--- config.mk ---
export PLATFORM = ihp-sg13g2
export DESIGN_NAME = hamming74_codec_unit
export DESIGN_NICKNAME = d
export VERILOG_FILES = /design/src/rtl/hamming74_codec_unit.sv
export SDC_FILE = /design/constraint.sdc
export NUM_CORES = 1
export LEC_CHECK = 0
export BUFFER_PORTS_ARGS = -buffer_cell sg13g2_buf_2
export CAP_MARGIN = 20
export CORE_MARGIN = 18
export CORE_UTILIZATION = 46
export CTS_BUF_LIST = sg13g2_buf_4
export DETAILED_ROUTE_END_ITERATION = 10
export GPL_ROUTABILITY_DRIVEN = 0
export PLACE_DENSITY = 0.77
export SETUP_SLACK_MARGIN = 0.2
export SYNTH_ARGS = -nofsm -noshare
export SYNTH_HDL_FRONTEND = slang
export SYNTH_SLANG_ARGS = --single-unit
--- constraint.sdc ---
create_clock -name clk -period 1.15 [get_ports clk]
set_input_delay 0.1725 -clock clk [delete_from_list [all_inputs] [get_ports clk]]
set_output_delay 0.1725 -clock clk [all_outputs]
set_load 0.1 [all_outputs]
--- src/rtl/hamming74_codec_unit.sv ---
// Hamming(7,4) codec: registered encoder, registered single-error-correcting
// decoder with error counter, and a free-running 3-bit wrap counter.
module hamming74_codec_unit (
   input  logic       clk,
   input  logic       rst_n,
   input  logic       enc_ena,
   input  logic [3:0] enc_data_in,
   output logic [6:0] enc_code_out,
   output logic       enc_valid_out,
   input  logic       dec_ena,
   input  logic [6:0] dec_in,
   output logic       dec_valid_out,
   output logic [3:0] dec_data_out,
   output logic [2:0] dec_syndrome_out,
   output logic [2:0] dec_err_count_out,
   input  logic       cnt_ena,
   output logic [2:0] cnt_count,
   output logic       cnt_done
);

   logic [6:0] enc_code_nxt;
   logic [2:0] syndrome;
   logic [6:0] flip_mask;
   logic [6:0] corrected;

   always_comb begin
      enc_code_nxt = {enc_data_in[3],
                      enc_data_in[2],
                      enc_data_in[1],
                      enc_data_in[1] ^ enc_data_in[2] ^ enc_data_in[3],
                      enc_data_in[0],
                      enc_data_in[0] ^ enc_data_in[2] ^ enc_data_in[3],
                      enc_data_in[0] ^ enc_data_in[1] ^ enc_data_in[3]};
   end

   // Syndrome value is the 1-based position of a single flipped bit.
   always_comb begin
      syndrome[0] = dec_in[0] ^ dec_in[2] ^ dec_in[4] ^ dec_in[6];
      syndrome[1] = dec_in[1] ^ dec_in[2] ^ dec_in[5] ^ dec_in[6];
      syndrome[2] = dec_in[3] ^ dec_in[4] ^ dec_in[5] ^ dec_in[6];
      flip_mask   = '0;
      if (syndrome != 3'd0) begin
         flip_mask = 7'd1 << (syndrome - 3'd1);
      end
      corrected = dec_in ^ flip_mask;
   end

   always_ff @(posedge clk or negedge rst_n) begin
      if (!rst_n) begin
         enc_code_out  <= '0;
         enc_valid_out <= 1'b0;
      end else begin
         enc_valid_out <= enc_ena;
         if (enc_ena) begin
            enc_code_out <= enc_code_nxt;
         end
      end
   end

   always_ff @(posedge clk or negedge rst_n) begin
      if (!rst_n) begin
         dec_valid_out     <= 1'b0;
         dec_data_out      <= '0;
         dec_syndrome_out  <= '0;
         dec_err_count_out <= '0;
      end else begin
         dec_valid_out <= dec_ena;
         if (dec_ena) begin
            dec_data_out     <= {corrected[6], corrected[5], corrected[4], corrected[2]};
            dec_syndrome_out <= syndrome;
            if (syndrome != 3'd0) begin
               dec_err_count_out <= dec_err_count_out + 3'd1;
            end
         end
      end
   end

   always_ff @(posedge clk or negedge rst_n) begin
      if (!rst_n) begin
         cnt_count <= '0;
      end else if (cnt_ena) begin
         cnt_count <= cnt_count + 3'd1;
      end
   end

   assign cnt_done = (cnt_count == 3'd7);

endmodule

# Word level (Yosys, flattened, before mapping)
# Index checks and enable logic that the tools add are counted.
# W data, S select, Z words.
classes:
  n_addsub: 3
  n_eq_ne: 1
  n_shift: 1
  mux: 1
  bitwise_logic: 16
  reduce_logical: 2
op_table:
  columns: ["cell", "n"]
  rows:
  - ["$xor A1 B1 Y1", 15]
  - ["$mux W7", 1]
  - ["$shl A1 B3 Y7 const A", 1]
  - ["$xor A7 B7 Y7", 1]
  - ["$add A3 B1 Y3 const B", 2]
  - ["$eq A3 B3 Y1 const B", 1]
  - ["$reduce_bool A3 Y1", 1]
  - ["$sub A3 B1 Y3 const B", 1]
  - ["$reduce_and A2 Y1", 1]
totals:
  register_bits: 22
  in_bits: 16
  wordCells: 31

# Longest topological paths before layout
logic_depth:
  word_depth: 7
  mapped_depth: 5
  ltp_nobuf: 5

# Worst setup path before layout
# No wires, ideal clock.
synth_path:
  kind: "register to output"
  startpoint: "register cnt_count[0]"
  endpoint: "output port cnt_done"
  arrival_ns: 0.971
  required_ns: 0.978
  path_slack_ns: 0.007
  path_stages_with_launch: 2
  path_buffers: 0
  path_cell_list: "dfrbpq_1 and3_1"
synth_between:
  elab_chain_len: 1
synth_rtl:
  columns: ["item", "line_no", "text"]
  rows:
  - ["start, declared", "17", "output logic [2:0] cnt_count,"]
  - ["start signal, assigned", "82", "cnt_count <= cnt_count + 3'd1;"]
  - ["$eq A3 B3 Y1", "86", "assign cnt_done = (cnt_count == 3'd7);"]
  - ["end, declared", "18", "output logic cnt_done"]
# Every way passes these cells.

# Final worst setup path
layout_path:
  startpoint: "input port dec_in[2]"
  endpoint: "register dec_data_out[1]"
layout_between:
  elab_chain_len: 7
  elab_cells_between_ends: 11
  cone_classes: "add/sub (1); shift (1); mux (1); bitwise (7); reduce/logical (1)"
layout_rtl:
  columns: ["item", "line_no", "text"]
  rows:
  - ["start, declared", "11", "input logic [6:0] dec_in,"]
  - ["$xor A1 B1 Y1 (on tied branches) (3 in series)", "38, 39", null]
  - ["$sub A3 B1 Y3", "43", "flip_mask = 7'd1 << (syndrome - 3'd1);"]
  - ["$shl A1 B3 Y7", "43", null]
  - ["$mux W7 *", "42", "if (syndrome != 3'd0) begin"]
  - ["$xor A7 B7 Y7 *", "45", "corrected = dec_in ^ flip_mask;"]
  - ["end signal, assigned", "69", "dec_data_out <= {corrected[6], corrected[5], corrected[4], corrected[2]};"]
  - ["end, declared", "13", "output logic [3:0] dec_data_out,"]
# Every way passes the cells marked *; elsewhere a longest branch is shown, timed or not.
# A chain may end at the register's enable or synchronous reset.

==> results.yml <==
sta:
  finalHoldViolations: 0
  final_max_slew_viol_count: 0
  fin_setup_tns_ns: 0
  drv_fanout: 0
  rsz0062_at_grt: "no"
  tightest_slew_ns: 0.225
  fmax_mhz: 1110
  min_period_ns: 0.902
  timing.slew.headroom_pct: 91.0
  fin_crit_sh_pct: 78.5
  setup_violations: 0
  skew_ns: 0.0000517
cts:
  cts_htree_levels: 2
  ctsHoldBuffers: 0
  clk_pin_slew_ns: 0.04
  clock-sinks: 22
  cts_tree: "built"
  cts_buffers: 5
  cts_root_buf: "buf_4"
  clk_latency_ns: 0.18
  clock_path_buffers: 2
worst_setup_path:
  crit_path_cell_trace: "buf_2 -> xor2_1 -> xnor2_1 -> nand3b_1 -> xor2_1 -> a21oi_1"
  required_ns: 1.22
  cpPeakStageDelay_ns: 0.20
  crit_path_start_kind: "primary input"
  worstSetupPathType: "primary input to register"
  cp.buffers_inverters: 1
  crit_top_cell: "xor2_1"
  cpLargestDelayFamily: "XOR/XNOR gates"
  slowest_stage: "xor2_1"
  cp_max_fo: 5
  crit_arrival_ns: 0.97
  end_kind: "register"
synth:
  synth_top_area_cell: "dfrbpq_1"
  syn_inst: 87
  syn_area_um2: 1890
  syn_nets: 103
  ys_top_cells_by_count: "dfrbpq_1, xnor2_1, mux2_1, xor2_1"
  postSynthAreaPerCell_um2: 21.7
  yosys_warnings: 1
  synth.top_cell.area_share_pct: 57.2
  ys_seq_elements: 22
  yosysMostFrequentCell: "dfrbpq_1"
  synth_ff_type: "dfrbpq_1"
  synth-seq-area-share_pct: 57.2
  synthDistinctLibCells: 16
  synth.area.top_cells: "dfrbpq_1, xnor2_1, mux2_1"
job:
  drv_cap: 0
power:
  power_density_nw_per_um2: 1160
  power_leakage_nw: 104
  seq_power_share_pct: 48.9
  comb_power_share_pct: 39.7
  switching_share_pct: 39.0
  p_clk_share_pct: 11.5
  ir_drop_uv: 4680
  p_switching_mw: 1.08
  power.internal_mw: 1.70
placed_design:
  portBuffers: 38
  dpl.hpwl_um: 2780
  placed_cells: 130
  place_area_um2: 2270
detailed_routing:
  vias: 733
  metal4WireLength_um: 16
  routedWlPerCell_um: 24.0
  first_pass_iters: 3
  drt-metal2-wl_um: 1920
  dr_wl_metal3_um: 1470
  drt_iter0_markers: 30
  antenna_left: 0
  vias_per_cell: 5.16
  finalWirelength_um: 3400
  route.detailed.drc: 0
cells_and_area:
  fin_cells: 142
  fin_area_um2: 2400
  area_delta_synth_final_pct: 27.5
  antennaDiodeCount: 0
  drive_gt1_share_pct: 33.8
  final_nets: 158
  fillCellCount: 199
  fin_util_pct: 62.7
global_routing:
  grt_overflow: 0
  grt_max_degree: 9
  grt_pass1_wl_um: 5160
  antenna_found_initial: 0
  grt_pass1_vias: 828
  grt_usage_pct: 4.94
die:
  chipWidth_um: 100
  fp.dieArea_um2: 10000
  num_tap_cells: 0
  core_um2: 3830
  die_h_um: 100
  fp-row-count: 16
  initial_core_util_pct: 49.2
  io_pins: 39
min_path:
  worstHoldPathType: "primary input to register"
outcome:
  status: "finished, final reports clean"
what timing repair did:
item / 4_1_cts / 5_1_grt
setup endpoints to repair: 0 / 7
resized for setup: 0 / 2
setup buffers: 0 / 5
metal layers:
| layer | vias up | track usage, % | part of all wire, % |
|---|---|---|---|
| Metal1 | 423 | - | - |
| Metal2 | 308 | 13.1 | 56 |
| Metal3 | 2 | 7.37 | 43 |
| Metal4 | 0 | 0 | 0.47 |
| Metal5 | - | 0 | 0 |
kinds of logic after synthesis:
group           after synthesis  share of synthesized area [%]
xor+xnor                     25                           19.2
flops                        22                           57.2
simple gates                 19                           9.53
compound gates                9                           4.33
mux                           9                           8.66
buf+inv                       3                           1.06
sequential cells by signal, summed over array words and instances (netlist names):
signal	cells
cnt_count	3
dec_data_out	4
dec_err_count_out	3
dec_syndrome_out	3
dec_valid_out	1
enc_code_out	7
enc_valid_out	1
power by group through the flow:
stage	registers (mW)	clock network (mW)	logic, mW
finish	1.36	0.319	1.10
global route	1.38	0.355	1.15
CTS	1.36	0.333	1.09
detailed placement	1.37	0	1.09
global placement	1.36	0	1.08
floorplan	1.98	0	0.232
worst paths after layout:
path	from	to	slack, ns	depth (start not counted)
setup / recovery	dec_in[2]	dec_data_out[1]	0.25	6
min in group asynchronous	rst_n	enc_code_out[1]	0.23	1
hold / removal	dec_ena	dec_valid_out	0.13	1
setup reg to reg	dec_err_count_out[0]	dec_err_count_out[2]	0.55	2
max in group asynchronous	rst_n	dec_err_count_out[1]	0.66	2
hold reg to reg	cnt_count[2]	cnt_count[2]	0.29	1
cell type report:
cell class / instances / area [µm²] / area share, %
clock buffer: 5 / 72.6 / 3.02
timing repair buffer: 50 / 445 / 18.5
clock inverter: 2 / 10.9 / 0.453
inverter: 1 / 5.44 / 0.226
sequential: 22 / 1080 / 45.1
multi-input combinational: 62 / 787 / 32.8
placed cells by master (no fill, tap or decap), types with 4 or more instances in the layout:
cell | Yosys | routed
nor3_1 | 4 | 4
xor2_1 | 9 | 9
dfrbpq_1 | 22 | 19
buf_2 | 0 | 37
nor2_1 | 6 | 6
a21oi_1 | 6 | 6
mux2_1 | 9 | 9
buf_1 | 2 | 11
buf_4 | 0 | 7
xnor2_1 | 16 | 16
stage by stage:
step	hold WS, ns	total power, mW	worst slack, ns
5_1_grt	0.115	2.89	0.191
2_1_floorplan	0.205	2.21	0.206
4_1_cts	0.120	2.79	0.203
3_3_place_gp	0.271	2.44	0.0629
6_report	0.127	2.78	0.248
3_5_place_dp	0.283	2.46	0.0243
worst reg2reg max path, stage delays in order, from the launching register on:
cell and delay [ns]:
dfrbpq_1 0.21, nand4_1 0.15, xnor2_1 0.12
(Power assumes the default switching activity.)
